### config.mk
export PLATFORM = asap7
export DESIGN_NAME = atualizador_atributos_flat
export DESIGN_NICKNAME = d
export VERILOG_FILES = /design/src/rtl/atualizador_atributos_if.sv /design/src/rtl/atualizador_atributos.sv /design/src/flat_wrapper.sv
export SDC_FILE = /design/constraint.sdc
export NUM_CORES = 1
export LEC_CHECK = 0
export BUFFER_PORTS_ARGS = -buffer_cell BUFx2_ASAP7_75t_R
export CORE_AREA = 0.5 0.5 12.2 12.4
export CORNER = BC
export CTS_CLUSTER_DIAMETER = 10
export DETAILED_ROUTE_END_ITERATION = 7
export DIE_AREA = 0 0 12.7 12.9
export PLACE_DENSITY = 0.76
export SLEW_MARGIN = 40
export SYNTH_ARGS = -nofsm -noshare
export SYNTH_HDL_FRONTEND = slang
export SYNTH_SLANG_ARGS = --single-unit
### constraint.sdc
# times in ps, capacitances in fF
create_clock -name clk -period 340 [get_ports clk]
set_input_delay 17 -clock clk [delete_from_list [all_inputs] [get_ports clk]]
set_output_delay 17 -clock clk [all_outputs]
set_load 10 [all_outputs]
### src/rtl/atualizador_atributos_if.sv
// Attribute-datapath bus: activity code in, attribute values and status flags out.
// The state controller is the master side; the attribute updater is the slave.
interface atualizador_atributos_if;
  logic [3:0] estado;
  logic [7:0] fome;
  logic [7:0] felicidade;
  logic [7:0] sono;
  logic [2:0] alerta;
  logic       morto;
  logic       tick;

  modport master (
    output estado,
    input  fome, felicidade, sono, alerta, morto, tick
  );

  modport slave (
    input  estado,
    output fome, felicidade, sono, alerta, morto, tick
  );
endinterface

### src/rtl/atualizador_atributos.sv
// Pet attribute updater: owns the fome/felicidade/sono registers and changes them once
// per prescaled game tick according to the current activity. Uses saturating 9-bit
// arithmetic, raises per-attribute low alerts and latches a sticky death flag.
module atualizador_atributos #(
  parameter int unsigned TICK_DIV = 50_000_000,
  parameter logic [7:0]  INIT_VAL = 8'd200,
  parameter logic [7:0]  DEC      = 8'd1,
  parameter logic [7:0]  GAIN     = 8'd4,
  parameter logic [7:0]  LOW_THR  = 8'd32
) (
  input logic                     clk,
  input logic                     rst,
  atualizador_atributos_if.slave  bus
);

  typedef enum logic [3:0] {
    IDLE       = 4'b0000,
    DORMINDO   = 4'b0001,
    COMENDO    = 4'b0010,
    DANDO_AULA = 4'b0100,
    MORTO      = 4'b1000
  } estado_t;

  localparam int         CNT_W = (TICK_DIV > 1) ? $clog2(TICK_DIV) : 1;
  localparam logic [7:0] DEC2  = 8'(2 * DEC);

  // Sum clamped to 255 instead of wrapping.
  function automatic logic [7:0] sat_add(input logic [7:0] a, input logic [7:0] b);
    logic [8:0] s;
    s = {1'b0, a} + {1'b0, b};
    return s[8] ? 8'hFF : s[7:0];
  endfunction

  // Difference clamped to 0 instead of wrapping; bit 8 is the borrow.
  function automatic logic [7:0] sat_sub(input logic [7:0] a, input logic [7:0] b);
    logic [8:0] d;
    d = {1'b0, a} - {1'b0, b};
    return d[8] ? 8'h00 : d[7:0];
  endfunction

  logic [CNT_W-1:0] cnt;
  logic             wrap;
  logic             tick_q;

  logic [7:0] fome_q, felicidade_q, sono_q;
  logic [7:0] fome_n, felicidade_n, sono_n;
  logic [2:0] alerta_q, alerta_n;
  logic       morto_q, morto_n;

  // The wrap edge of the prescaler is the only edge on which attributes move.
  assign wrap = (cnt == CNT_W'(TICK_DIV - 1));

  // Prescaler counting 0..TICK_DIV-1; tick is high for the cycle after each wrap.
  // NOTE: clocked state uses non-blocking assignments so every register samples
  // pre-edge values, independent of statement order.
  always_ff @(posedge clk or posedge rst) begin
    if (rst) begin
      cnt    <= '0;
      tick_q <= 1'b0;
    end else begin
      cnt    <= wrap ? '0 : cnt + 1'b1;
      tick_q <= wrap;
    end
  end

  // Candidate next attribute values for the activity presented on this edge.
  // NOTE: every output of this block gets a default first, so no path leaves a
  // value unassigned and no latch is inferred.
  always_comb begin
    fome_n       = fome_q;
    felicidade_n = felicidade_q;
    sono_n       = sono_q;
    case (bus.estado)
      IDLE: begin
        fome_n       = sat_sub(fome_q, DEC);
        felicidade_n = sat_sub(felicidade_q, DEC);
        sono_n       = sat_sub(sono_q, DEC);
      end
      COMENDO: begin
        fome_n       = sat_add(fome_q, GAIN);
        felicidade_n = sat_sub(felicidade_q, DEC);
        sono_n       = sat_sub(sono_q, DEC);
      end
      DORMINDO: begin
        fome_n       = sat_sub(fome_q, DEC);
        sono_n       = sat_add(sono_q, GAIN);
      end
      DANDO_AULA: begin
        fome_n       = sat_sub(fome_q, DEC2);
        felicidade_n = sat_add(felicidade_q, GAIN);
        sono_n       = sat_sub(sono_q, DEC2);
      end
      default: ; // MORTO and every illegal code hold all attributes
    endcase
    morto_n  = (fome_n == 8'd0) || (felicidade_n == 8'd0) || (sono_n == 8'd0);
    alerta_n = {sono_n < LOW_THR, felicidade_n < LOW_THR, fome_n < LOW_THR};
  end

  // Attribute, alert and death registers; frozen once the pet has died.
  always_ff @(posedge clk or posedge rst) begin
    if (rst) begin
      fome_q       <= INIT_VAL;
      felicidade_q <= INIT_VAL;
      sono_q       <= INIT_VAL;
      alerta_q     <= {3{INIT_VAL < LOW_THR}};
      morto_q      <= 1'b0;
    end else if (wrap && !morto_q) begin
      fome_q       <= fome_n;
      felicidade_q <= felicidade_n;
      sono_q       <= sono_n;
      alerta_q     <= alerta_n;
      morto_q      <= morto_n;
    end
  end

  assign bus.fome       = fome_q;
  assign bus.felicidade = felicidade_q;
  assign bus.sono       = sono_q;
  assign bus.alerta     = alerta_q;
  assign bus.morto      = morto_q;
  assign bus.tick       = tick_q;

endmodule

### src/flat_wrapper.sv
// flat-port wrapper written by rule: the top's interface ports become plain ports
module atualizador_atributos_flat 
#(
  parameter int unsigned TICK_DIV = 50_000_000,
  parameter logic [7:0]  INIT_VAL = 8'd200,
  parameter logic [7:0]  DEC      = 8'd1,
  parameter logic [7:0]  GAIN     = 8'd4,
  parameter logic [7:0]  LOW_THR  = 8'd32
)
  (clk, rst, bus_estado, bus_fome, bus_felicidade, bus_sono, bus_alerta, bus_morto, bus_tick);
  atualizador_atributos_if bus_i ();
  input logic clk;
  input logic rst;
  input wire logic [$bits(bus_i.estado)-1:0] bus_estado;
  output wire logic [$bits(bus_i.fome)-1:0] bus_fome;
  output wire logic [$bits(bus_i.felicidade)-1:0] bus_felicidade;
  output wire logic [$bits(bus_i.sono)-1:0] bus_sono;
  output wire logic [$bits(bus_i.alerta)-1:0] bus_alerta;
  output wire logic [$bits(bus_i.morto)-1:0] bus_morto;
  output wire logic [$bits(bus_i.tick)-1:0] bus_tick;
  assign bus_i.estado = bus_estado;
  assign bus_fome = bus_i.fome;
  assign bus_felicidade = bus_i.felicidade;
  assign bus_sono = bus_i.sono;
  assign bus_alerta = bus_i.alerta;
  assign bus_morto = bus_i.morto;
  assign bus_tick = bus_i.tick;
  atualizador_atributos #(.TICK_DIV(TICK_DIV), .INIT_VAL(INIT_VAL), .DEC(DEC), .GAIN(GAIN), .LOW_THR(LOW_THR)) u_core (.clk(clk), .rst(rst), .bus(bus_i));
endmodule
# [Word-level counts from Yosys, hierarchy flattened]
# Cells that the tools add are included.
[totals] reg_bits=55 inputBits=6 output_inout_bits=29 wordCells=45
[op_classes] n_addsub=9 magnitude_cmp=3 eq_ne=4 muxes=12 reduce_logical=10
[op_table] cell="2-to-1 mux 8 bit" count=8
[op_table] cell="one-hot mux 8 bit (3 select lines)" count=2
[op_table] cell="adder 8 x 3 -> 9 bit, second input constant" count=3
[op_table] cell="subtractor 8 x 1 -> 9 bit, second input constant" count=3
[op_table] cell="adder 26 x 1 -> 26 bit, second input constant" count=1
[op_table] cell="== test 26 bit, second input constant" count=1
[op_table] cell="2-to-1 mux 26 bit" count=1
[op_table] cell="zero test 8 bit" count=3
[op_table] cell="< comparator 8 x 6 -> 1 bit, second input constant" count=3
[op_table] cell="subtractor 8 x 2 -> 9 bit, second input constant" count=2
[op_table] cell="one-hot mux 8 bit (2 select lines)" count=1
[op_table] cell="== test 4 x 1 -> 1 bit, second input constant" count=1
[op_table] cell="== test 4 x 2 -> 1 bit, second input constant" count=1
[op_table] cell="== test 4 x 3 -> 1 bit, second input constant" count=1
[op_table] cell="zero test 4 bit" count=1
[op_table] cell="OR reduction 2 bit" count=2
[op_table] cell="logical OR 1 bit" count=2
[op_table] cell="logical AND 1 bit" count=1
[op_table] cell="zero test 1 bit" count=1

# [Longest topological paths before layout]
# Gate-level depths: netlist of run 1.
[depth] ltp_word=6 ltp_mapped=9 mapped_depth_nobuf=7

# [Worst setup path after synthesis of run 1]
# Ideal clock, no wire load.
[synth_timing] path_type="register to register" from="register u_core.cnt[8]" to="register u_core.cnt[22]" setup_ps=14.6 t_arrival_ps=270.2 required_ps=325.4 path_slack_ps=55.2 stages_incl_launch_ff=8 path_buffers=0 synth_period_minus_slack_ps=284.8 path_cell_list="DFFASRHQNx1 -> OR4x1 -> OR4x1 -> OR5x1 -> OR4x2 -> OR3x2 -> XOR2x2 -> AND2x4"
[synth_between] elab_chain_len=2 elab_cells_between_ends=3 cone_classes="add/sub: 1; eq/ne: 1; mux: 1"
[synth_lines] item="start, declared" line="atualizador_atributos.sv:41" text="logic [CNT_W-1:0] cnt;"
[synth_lines] item="start signal, assigned" line="atualizador_atributos.sv:61" text="cnt <= wrap ? '0 : cnt + 1'b1;"
[synth_lines] item="adder 26 x 1 -> 26 bit / == test 26 bit (equally long branches)" line="atualizador_atributos.sv:61, atualizador_atributos.sv:51"
[synth_lines] item="2-to-1 mux 26 bit *" line="atualizador_atributos.sv:61"
# Mark *: on every way between the ends. The rest lies on a longest branch, timed or not.
# A chain may end at the register's enable or synchronous reset.

# [Worst setup path after layout of run 1]
[layout_timing] from="register u_core.cnt[0]" to="register u_core.cnt[22]"
# The elaborated chain is that of the path after synthesis.

==> results of run 1 <==
[registers in the layout, indices dropped and copies added (netlist names)]
signal	cells
u_core.cnt	26
u_core.bus.felicidade	8
u_core.bus.fome	8
u_core.bus.sono	8
u_core.bus.alerta	3
u_core.bus.morto	1
u_core.bus.tick	1
[worst min path at each step]
stage                                           endpoint  slack [ps]  cells after the start                        startpoint
CTS                 u_core.bus.felicidade[2]$_DFFE_PP0P_           6                      4                               rst
detailed placement      u_core.bus.alerta[2]$_DFFE_PP0P_          39                      1  u_core.bus.alerta[2]$_DFFE_PP0P_
global placement        u_core.bus.alerta[2]$_DFFE_PP0P_          38                      1  u_core.bus.alerta[2]$_DFFE_PP0P_
finish                  u_core.bus.alerta[1]$_DFFE_PP0P_          14                      5                               rst
global route            u_core.bus.alerta[1]$_DFFE_PP0P_          12                      5                               rst
floorplan               u_core.bus.alerta[2]$_DFFE_PP0P_          37                      1  u_core.bus.alerta[2]$_DFFE_PP0P_
[per-stage QoR]
stage / hold WS (ps) / area, um2 / power, mW
floorplan: 37.0 / 62.5 / 0.176
finish: 14.0 / 66.6 / 0.314
global route: 12.3 / 66.6 / 0.325
CTS: 6.06 / 66.5 / 0.316
global placement: 38.2 / 65.3 / 0.179
detailed placement: 38.8 / 65.3 / 0.180
[power by group]
group | total [mW] | switching [mW] | internal [mW] | leakage, nW
sequential | 0.144 | 0 | 0.144 | 5.78
combinational | 0.0313 | 0.0237 | 0.00758 | 33.0
clock | 0.138 | 0.0840 | 0.0544 | 0.708
total | 0.314 | 0.108 | 0.206 | 39.5
[layer usage]
layer  track usage  vias to the layer above  wire, um
M7               0                        -         0
M6               0                        0         0
M5          0.0162                        0        20
M4          0.0187                       31       128
M3           0.202                      324       659
M2           0.218                     2517       438
M1               -                     1716         -
[repair_timing]
action | 4_1_cts | 5_1_grt
gates resized for setup | 0 | 0
setup endpoints to repair | 0 | 0
hold buffers | 1 | 1
hold endpoints to repair | 46 | 1
[cells in the final DEF, fill, tap and decap left out, drive strengths merged, types with 15 or more instances in the layout]
master	n
INV	43
OR4	17
OA21	29
NAND2	31
BUF	46
DFFASRHQN	55
AND2	15
AND4	19
AO21	21
OR3	23
AOI21	15
TIEHI	55
AND3	32
OR2	30
[layout make-up]
class | count | area [um2] | share of cell area
clock buffers | 6 | 0.685 | 0.0103
clock inverters | 2 | 0.423 | 0.00635
inverters | 42 | 1.84 | 0.0276
multi-input cells | 330 | 34.8 | 0.523
flip-flops and latches | 55 | 20.8 | 0.313
well taps | 86 | 2.51 | 0.0377
tie cells | 55 | 2.41 | 0.0361
repair buffers | 40 | 3.03 | 0.0456
[cell families (layout without fill, tap and decap cells)]
logic type | count (synthesis) | count (layout)
AND/OR/NAND/NOR | 205 | 205
AO/OA/AOI/OAI | 106 | 106
buffers and inverters | 77 | 90
flip-flops | 55 | 55
XOR/XNOR | 18 | 18
adder cells (fa/ha/maj) | 1 | 1
other | 1 | 55
[worst reg2reg max path, stage by stage, from the launching register on]
cell	delay [ps]
DFFASRHQNx1	58
OR5x2	47
OR3x2	31
OR5x1	41
OR4x2	41
OR3x2	31
XOR2x2	26
AND2x4	13
==> key figures, run 1 <==
Outcome
  – Outcome: finished, final reports clean

Cells and area
  – # nets final: 535
  – Post-route insts no fill: 616
  – Diode count: 0
  – Area delta synth->final: 10.7%
  – Fillers: 691
  – Share of post-route cells with drive strength above 1: 0.285
  – Final Util: 0.494

STA
  – Final setup fails: 0
  – Final Critical Period: 300 ps
  – Hold Vio Cnt, Final: 0
  – Part of the cycle the worst path needs: 0.881
  – Fmax: 3.34 GHz
  – Final Max Tran Viols: 0
  – Final worst setup slack: 40.3 ps
  – Unrepaired setup endpoints after global routing: false
  – Setup TNS: 0 ps
  – Slew @ Worst Pin: 87.1 ps
  – Final Skew: 4.51 ps
  – Slew Limit Headroom: 0.728

Worst setup path
  – Setup crit end kind: flop
  – Worst path arrival time: 332 ps
  – Worst-path fanout max: 6
  – Required @ worst endpoint: 373 ps
  – Reg2reg end: u_core.cnt[22]$_DFF_PP0_
  – Buffers & Inverters on Critical Path: 0
  – Crit-path leading delay family: simple AND/OR/NAND/NOR gates
  – R2r startpoint: u_core.cnt[0]$_DFF_PP0_
  – Setup Crit Path Kind: reg2reg
  – Worst stage delay on the critical path: 58 ps
  – R2r worst-path depth: 7
  – Register-to-Register Setup Slack: 40 ps
  – Critical path's slowest cell: DFFASRHQNx1
  – Most frequent CP cell: OR3x2
  – Worst Setup SP: u_core.cnt[0]$_DFF_PP0_
  – Crit path capture: u_core.cnt[22]$_DFF_PP0_
  – Startpoint types: flop
  – Critical path, cell by cell: OR5x2 -> OR3x2 -> OR5x1 -> OR4x2 -> OR3x2 -> XOR2x2 -> AND2x4
  – Critical path depth in cells: 7

Floorplan
  – Cell Rows: 43
  – Initial Util: 0.446
  – Die height: 12.9 um
  – Core area: 135 um2
  – Die W: 12.7 um
  – Total I/O pin count: 35
  – Die Footprint: 164 um2

GRT
  – GR Overflow Total: 0
  – First-pass GRT wire length: 2.03 mm
  – Largest net degree at the start of global routing: 56
  – All-layer global routing usage: 0.0939
  – Number of global-route vias before repair: 4173

Yosys
  – Post-synth top area cell: DFFASRHQNx1
  – Yosys cell types: 38
  – Post-synthesis xor/xnor area fraction: 0.0483
  – Ys flop type: DFFASRHQNx1
  – Simple logic cell fraction of the synthesized area: 0.333
  – Yosys warns: 1
  – Async SR Flop Fraction: 1.00
  – Complex-gate fraction of the synthesized area: 0.196
  – Sequential fraction of the synthesis area: 0.347
  – Mapped cell area: 60.1 um2
  – Seq cells post-synth: 55
  – Cell count after synthesis: 463
  – Syn Area/Cell: 0.130 um2
  – Top post-synthesis cells by area: DFFASRHQNx1 (35%), OA21x2 (4.9%), AND3x1 (4.5%), NAND2x1 (4.5%), BUFx2 (4.2%)
  – Top cell type's share of synthesized area: 0.347
  – Largest family of logic cells by synthesized area: simple AND/OR/NAND/NOR gates
  – Most common cell in the netlist: DFFASRHQNx1
  – List of most frequent post-synthesis cells: DFFASRHQNx1 (55), INVx1 (42), BUFx2 (35), AND3x1 (31), NAND2x1 (31)
  – Post-synthesis adder-cell area fraction: 0.00218

Detailed routing
  – Antenna viol nets, final: 0
  – Detailed-route DRC error count: 0
  – Vias post-DR: 4588
  – Mean number of vias per cell: 7.45
  – Final wirelength: 1.25 mm
  – WL per Instance: 2.02 um
  – First-pass DRT Iterations: 4
  – Iteration-0 DRC Markers: 90

Pwr
  – Pwr dens: 4720 nW/um2
  – Maximum vdd drop: 2.86 mV
  – Static leakage: 39.5 nW

Clock tree
  – Clock Sinks: 55
  – Clock Latency Late Sink: 46 ps
  – Clk slew on worst S/H paths: 24 ps
  – TritonCTS buffer count: 5
  – CTS root buf: BUFx4
  – CTS tree: built
  – Post-CTS setup buffer count: 0
  – H-tree Lvls: 2
  – Clk buf depth: 2

Placed design
  – Hpwl dp: 919 um
  – Pre-CTS WS: 44.3 ps
  – PortBufs: 34
  – Dpl cells: 606
  – Placer Congestion: 0.556

Job
  – Max-Cap Viols: 0

Hold path
  – Hold Crit Class: in2async
(Power assumes the default switching activity.)
==> run 2: changes to the inputs <==
BUFFER_PORTS_ARGS = not set   (was -buffer_cell BUFx2_ASAP7_75t_R)
DONT_BUFFER_PORTS = 1   (was not set)
PLACE_DENSITY = 0.59   (was 0.76)
==> key figures, run 2 (synthesis results as in run 1) <==
Worst setup path
  – Required @ worst endpoint: 373 ps (about the same)
  – Worst-path fanout max: 6 (unchanged)
  – Startpoint types: flop
  – R2r startpoint: u_core.cnt[8]$_DFF_PP0_
  – R2r worst-path depth: 7 (unchanged)
  – Worst path arrival time: 334 ps (+2 ps)
  – Setup crit end kind: flop
  – Register-to-Register Setup Slack: 38 ps (-2 ps)
  – Setup Crit Path Kind: reg2reg
  – Reg2reg end: u_core.cnt[22]$_DFF_PP0_

Clock tree
  – Clock Latency Late Sink: 47 ps (about the same)
  – CTS tree: built
  – Clk buf depth: 2 (unchanged)
  – Clock Sinks: 55 (unchanged)
  – CTS root buf: BUFx4
  – Post-CTS setup buffer count: 0 (unchanged)
  – Clk slew on worst S/H paths: 24 ps (about the same)
  – H-tree Lvls: 2 (unchanged)
  – TritonCTS buffer count: 5 (unchanged)

Floorplan
  – Cell Rows: 43 (unchanged)
  – Die Footprint: 164 um2 (unchanged)
  – Initial Util: 0.446 (unchanged)
  – Die W: 12.7 um (unchanged)
  – Die height: 12.9 um (unchanged)
  – Total I/O pin count: 35 (unchanged)
  – Core area: 135 um2 (unchanged)

STA
  – Part of the cycle the worst path needs: 0.888 (+0.00643)
  – Final Skew: 4.02 ps (-0.489 ps)
  – Fmax: 3.31 GHz (-0.72%)
  – Slew @ Worst Pin: 139 ps (+51.6 ps)
  – Setup TNS: 0 ps (unchanged)
  – Unrepaired setup endpoints after global routing: false
  – Hold Vio Cnt, Final: 0 (unchanged)
  – Final setup fails: 0 (unchanged)
  – Slew Limit Headroom: 0.566 (-0.161)
  – Final Max Tran Viols: 0 (unchanged)
  – Final Critical Period: 302 ps (+2.19 ps)

Cells and area
  – Commonest cells after routing, fill and taps aside: DFFASRHQNx1 (55), TIEHIx1 (55), INVx1 (42)
  – Share of post-route cells with drive strength above 1: 0.252 (-0.0324)
  – Final Util: 0.481 (-0.0132)
  – # nets final: 512 (-4.3%)
  – Diode count: 0 (unchanged)
  – Largest register FFs: 26 (unchanged)
  – Largest Register: u_core.cnt
  – Area delta synth->final: 7.79%

Pwr
  – Static leakage: 38.1 nW (-3.6%)
  – Flop pwr share: 0.463 (+0.003)
  – Switching share of power: 0.320 (-0.0228)
  – Switching pwr: 0.0998 mW (-7.4%)
  – Clk pwr share: 0.452 (+0.011)
  – Maximum vdd drop: 2.28 mV (-20%)
  – Pwr dens: 4810 nW/um2 (+2.0%)
  – Internal power: 0.212 mW (+2.7%)
  – Combinational Power Share: 0.085 (-0.015)

Detailed routing
  – Vias post-DR: 4577 (-0.24%)
  – M3 WL post-DR: 654 um (-0.76%)
  – Detailed-route DRC error count: 0 (unchanged)
  – WL per Instance: 2.16 um (+6.5%)
  – Antenna viol nets, final: 0 (unchanged)
  – M2 WL: 472 um (+7.8%)
  – M4 wire length: 122 um (-4.7%)
  – First-pass DRT Iterations: 4 (unchanged)
  – Mean number of vias per cell: 7.72 (+3.6%)
  – Final wirelength: 1.28 mm (+2.6%)
  – Iteration-0 DRC Markers: 128 (+42%)

GRT
  – GR Overflow Total: 0 (unchanged)
  – First-pass GRT wire length: 2.05 mm (+1.2%)
  – Number of global-route vias before repair: 4004 (-4.0%)
  – Largest net degree at the start of global routing: 56 (unchanged)
  – All-layer global routing usage: 0.0977 (+0.00374)

Hold path
  – Hold Path Origin: bus_estado[0]
  – WHS Path Cells: 3
  – Hold Path Sink: u_core.bus.sono[2]$_DFFE_PP0P_
  – Hold Crit Class: in2reg

Placed design
  – Hpwl dp: 931 um (+1.3%)
  – PortBufs: 0 (-100%)
  – Placer Congestion: 0.536 (-3.5%)

Outcome
  – Outcome: finished, final reports clean

Job
  – Max-Cap Viols: 0 (unchanged)
run 2: cell types whose count changed in the layout (fill, tap and decap cells not counted), sizes merged:
cell and change:
CKINVDC -1, BUF -22
run 2: per-layer routing:
metal | GRT usage | part of all wire | up-vias
M7 | 0 | 0 | -
M6 | 0 | 0 | 0
M5 | 0.0172 | 0.023 | 0
M4 | 0.0274 | 0.095 | 36
M3 | 0.205 | 0.51 | 305
M2 | 0.224 | 0.37 | 2566
M1 | - | - | 1670
run 2: metrics by stage:
| step | setup WS, ps | area, um2 | power [mW] | std cells | hold WS [ps] |
|---|---|---|---|---|---|
| 2_1_floorplan | 55.2 | 62.5 | 0.176 | 517 | 37.0 |
| 3_3_place_gp | 48.0 | 63.7 | 0.175 | 583 | 38.2 |
| 3_5_place_dp | 45.2 | 63.7 | 0.175 | 583 | 38.5 |
| 4_1_cts | 40.6 | 64.8 | 0.315 | 593 | 4.20 |
| 5_1_grt | 33.9 | 64.8 | 0.324 | 593 | 4.68 |
| 6_report | 38.1 | 64.8 | 0.312 | 593 | 5.92 |
run 2: worst max path at each step:
stage | start | to | cells past startpoint
6_report | u_core.cnt[8]$_DFF_PP0_ | u_core.cnt[22]$_DFF_PP0_ | 7
5_1_grt | u_core.cnt[8]$_DFF_PP0_ | u_core.cnt[22]$_DFF_PP0_ | 7
4_1_cts | u_core.cnt[8]$_DFF_PP0_ | u_core.cnt[22]$_DFF_PP0_ | 7
3_5_place_dp | u_core.cnt[8]$_DFF_PP0_ | u_core.cnt[22]$_DFF_PP0_ | 7
3_3_place_gp | u_core.cnt[8]$_DFF_PP0_ | u_core.cnt[22]$_DFF_PP0_ | 7
2_1_floorplan | u_core.cnt[8]$_DFF_PP0_ | u_core.cnt[22]$_DFF_PP0_ | 7
run 2: critical path, cell delays in order, from the launching register on:
cell         delay (ps)
DFFASRHQNx1          59
OR4x1                40
OR4x1                35
OR5x1                42
OR4x2                41
OR3x2                30
XOR2x2               26
AND2x4               13
run 2: repair_timing:
item | 4_1_cts | 5_1_grt
hold buffers | 2 | 0
endpoints found under the hold margin | 20 | 0
resized for setup | 0 | 0
run 2: area by class of cell:
| class | instances | area (um2) |
|---|---|---|
| fill | 735 | 70.0 |
| multi-input combinational | 330 | 34.8 |
| sequential | 55 | 20.8 |
| tap | 86 | 2.51 |
| tie | 55 | 2.41 |
| inverter | 42 | 1.84 |
| timing repair buffer | 17 | 1.46 |
| clock buffer | 7 | 0.816 |
| clock inverter | 1 | 0.0875 |
run 2: power by group through the flow:
stage          Clock (mW)  Sequential (mW)  Combinational, mW
2_1_floorplan           0            0.149             0.0267
3_3_place_gp            0            0.149             0.0255
3_5_place_dp            0            0.149             0.0254
4_1_cts             0.145            0.144             0.0262
5_1_grt             0.151            0.144             0.0280
6_report            0.141            0.144             0.0264
==> run 3: changes to the inputs <==
CELL_PAD_IN_SITES_DETAIL_PLACEMENT = 0   (was not set)
CELL_PAD_IN_SITES_GLOBAL_PLACEMENT = 2   (was not set)
CORE_AREA = 0.5 0.5 12.5 12.7   (was 0.5 0.5 12.2 12.4)
DIE_AREA = 0 0 13 13.2   (was 0 0 12.7 12.9)
PLACE_DENSITY = 0.79   (was 0.59)
==> key figures, run 3 (synthesis results as in run 1) <==
Pwr
  – Flop pwr share: 0.491 (+0.028)
  – Internal power: 0.192 mW (-9.4%)
  – Static leakage: 38.5 nW (+1.0%)
  – Maximum vdd drop: 1.85 mV (-19%)
  – Switching share of power: 0.346 (+0.0262)
  – Switching pwr: 0.102 mW (+1.9%)
  – Combinational Power Share: 0.098 (+0.013)
  – Clk pwr share: 0.410 (-0.042)
  – Pwr dens: 4490 nW/um2 (-6.6%)
  – Power after layout: 0.294 mW (-5.8%)

Placed design
  – Dpl cells: 591 (+1.4%)
  – PortBufs: 0 (unchanged)
  – Placer Congestion: 0.574 (+7.1%)
  – Hpwl dp: 993 um (+6.7%)

Clock tree
  – H-tree Lvls: 2 (unchanged)
  – Post-CTS setup buffer count: 0 (unchanged)
  – TritonCTS buffer count: 5 (unchanged)
  – Clk slew on worst S/H paths: 23 ps (about the same)
  – CTS tree: built
  – Clock Latency Late Sink: 46 ps (about the same)
  – Clock Sinks: 55 (unchanged)
  – CTS root buf: BUFx4
  – Clk buf depth: 2 (unchanged)

Hold path
  – WHS Path Cells: 3 (unchanged)
  – Hold Path Origin: bus_estado[0]
  – Hold Path Sink: u_core.bus.sono[2]$_DFFE_PP0P_
  – Hold Crit Class: in2reg

Cells and area
  – Area delta synth->final: 8.73%
  – Commonest cells after routing, fill and taps aside: DFFASRHQNx1 (55), TIEHIx1 (55), INVx1 (42)
  – Largest register FFs: 26 (unchanged)
  – Post-route insts no fill: 603 (+1.7%)
  – Largest Register: u_core.cnt
  – # nets final: 519 (+1.4%)
  – Final Util: 0.451 (-0.0299)
  – Share of post-route cells with drive strength above 1: 0.261 (+0.00874)
  – Diode count: 0 (unchanged)

Worst setup path
  – Worst-path fanout max: 6 (unchanged)
  – Reg2reg end: u_core.cnt[22]$_DFF_PP0_
  – Worst path arrival time: 332 ps (-2 ps)
  – R2r startpoint: u_core.cnt[0]$_DFF_PP0_
  – Worst stage delay on the critical path: 57 ps (-2 ps)
  – Most frequent CP cell: OR3x2
  – Critical path, cell by cell: OR5x2 -> OR3x2 -> OR5x1 -> OR4x2 -> OR3x2 -> XOR2x2 -> AND2x4
  – Required @ worst endpoint: 373 ps (about the same)
  – R2r worst-path depth: 7 (unchanged)
  – Critical path's slowest cell: DFFASRHQNx1
  – Setup crit end kind: flop
  – Crit-path leading delay family: simple AND/OR/NAND/NOR gates
  – Buffers & Inverters on Critical Path: 0 (unchanged)
  – Register-to-Register Setup Slack: 41 ps (+2 ps)
  – Startpoint types: flop
  – Setup Crit Path Kind: reg2reg

Job
  – Max-Cap Viols: 0 (unchanged)

GRT
  – GR Overflow Total: 0 (unchanged)
  – Number of global-route vias before repair: 4015 (+0.27%)
  – Largest net degree at the start of global routing: 20 (-64%)
  – All-layer global routing usage: 0.0952 (-0.00245)
  – First-pass GRT wire length: 2.06 mm (+0.44%)

STA
  – Part of the cycle the worst path needs: 0.881 (-0.00723)
  – Slew @ Worst Pin: 88.3 ps (-50.4 ps)
  – Unrepaired setup endpoints after global routing: false
  – Final setup fails: 0 (unchanged)
  – Setup TNS: 0 ps (unchanged)
  – Fmax: 3.34 GHz (+0.82%)
  – Final Critical Period: 299 ps (-2.46 ps)
  – Hold Vio Cnt, Final: 0 (unchanged)
  – Slew Limit Headroom: 0.724 (+0.158)
  – Final Skew: 3.34 ps (-0.682 ps)
  – Final Max Tran Viols: 0 (unchanged)
  – Fin Hold WS: 5.66 ps (-0.260 ps)

Detailed routing
  – Detailed-route DRC error count: 0 (unchanged)
  – WL per Instance: 2.18 um (+1.0%)
  – Final wirelength: 1.31 mm (+2.7%)
  – First-pass DRT Iterations: 4 (unchanged)
  – Mean number of vias per cell: 7.52 (-2.5%)
  – Vias post-DR: 4536 (-0.90%)
  – Antenna viol nets, final: 0 (unchanged)
  – Iteration-0 DRC Markers: 81 (-37%)

Floorplan
  – Total I/O pin count: 35 (unchanged)
  – Cell Rows: 45 (+4.7%)
  – Die Footprint: 172 um2 (+4.7%)
  – Core area: 145 um2 (+7.6%)
  – Die height: 13.2 um (+2.3%)
  – Die W: 13 um (+2.4%)
  – Initial Util: 0.414 (-0.0314)

Outcome
  – Outcome: finished, final reports clean
-- run 3: changes by cell type in the layout (fill, tap and decap cells not counted), sizes merged --
cell,change
BUF,+5
INV,+1
-- run 3: worst max-delay path by stage --
stage                            startpoint  cells after the start                  endpoint  slack, ps
floorplan           u_core.cnt[8]$_DFF_PP0_                      7  u_core.cnt[22]$_DFF_PP0_         55
global placement    u_core.cnt[8]$_DFF_PP0_                      7  u_core.cnt[22]$_DFF_PP0_         48
detailed placement  u_core.cnt[0]$_DFF_PP0_                      7  u_core.cnt[22]$_DFF_PP0_         44
CTS                 u_core.cnt[0]$_DFF_PP0_                      7  u_core.cnt[22]$_DFF_PP0_         40
global route        u_core.cnt[0]$_DFF_PP0_                      7  u_core.cnt[22]$_DFF_PP0_         32
finish              u_core.cnt[0]$_DFF_PP0_                      7  u_core.cnt[22]$_DFF_PP0_         41
-- run 3: tightest hold or removal path, stage by stage --
cell	delay, ps
AO21x1	13
AO221x1	18
OA21x2	17
-- run 3: routing by layer --
layer | wire length, um | track usage | share of wire
M3 | 672 | 0.194 | 0.51
M4 | 102 | 0.0214 | 0.078
M7 | 0 | 0 | 0
M2 | 504 | 0.221 | 0.38
M5 | 34 | 0.0264 | 0.026
M6 | 0 | 0 | 0
-- run 3: power groups by stage --
| stage | clock network [mW] | registers [mW] | logic, mW |
|---|---|---|---|
| after global placement | 0 | 0.149 | 0.0260 |
| after global routing | 0.130 | 0.144 | 0.0306 |
| after detailed placement | 0 | 0.149 | 0.0273 |
| after floorplan | 0 | 0.149 | 0.0267 |
| after CTS | 0.124 | 0.144 | 0.0287 |
| final | 0.121 | 0.144 | 0.0288 |
-- run 3: through the flow --
| stage | cell area, um2 | setup WS, ps |
|---|---|---|
| floorplan | 62.5 | 55.2 |
| global placement | 64.0 | 47.6 |
| detailed placement | 64.3 | 44.1 |
| CTS | 65.3 | 40.4 |
| global route | 65.3 | 32.4 |
| finish | 65.3 | 40.6 |
-- run 3: timing repair --
action	CTS	global route
gates resized for setup	0	0
hold endpoints to repair	15	0
endpoints found under the setup margin	0	0
hold buffers	5	0
-- run 3: layout make-up --
type / count / area (um2)
clock buffers: 5 / 0.510
clock inverters: 2 / 0.160
fillers: 763 / 79.7
inverters: 42 / 1.84
multi-input cells: 330 / 34.8
flip-flops and latches: 55 / 20.8
well taps: 90 / 2.62
tie cells: 55 / 2.41
repair buffers: 24 / 2.14
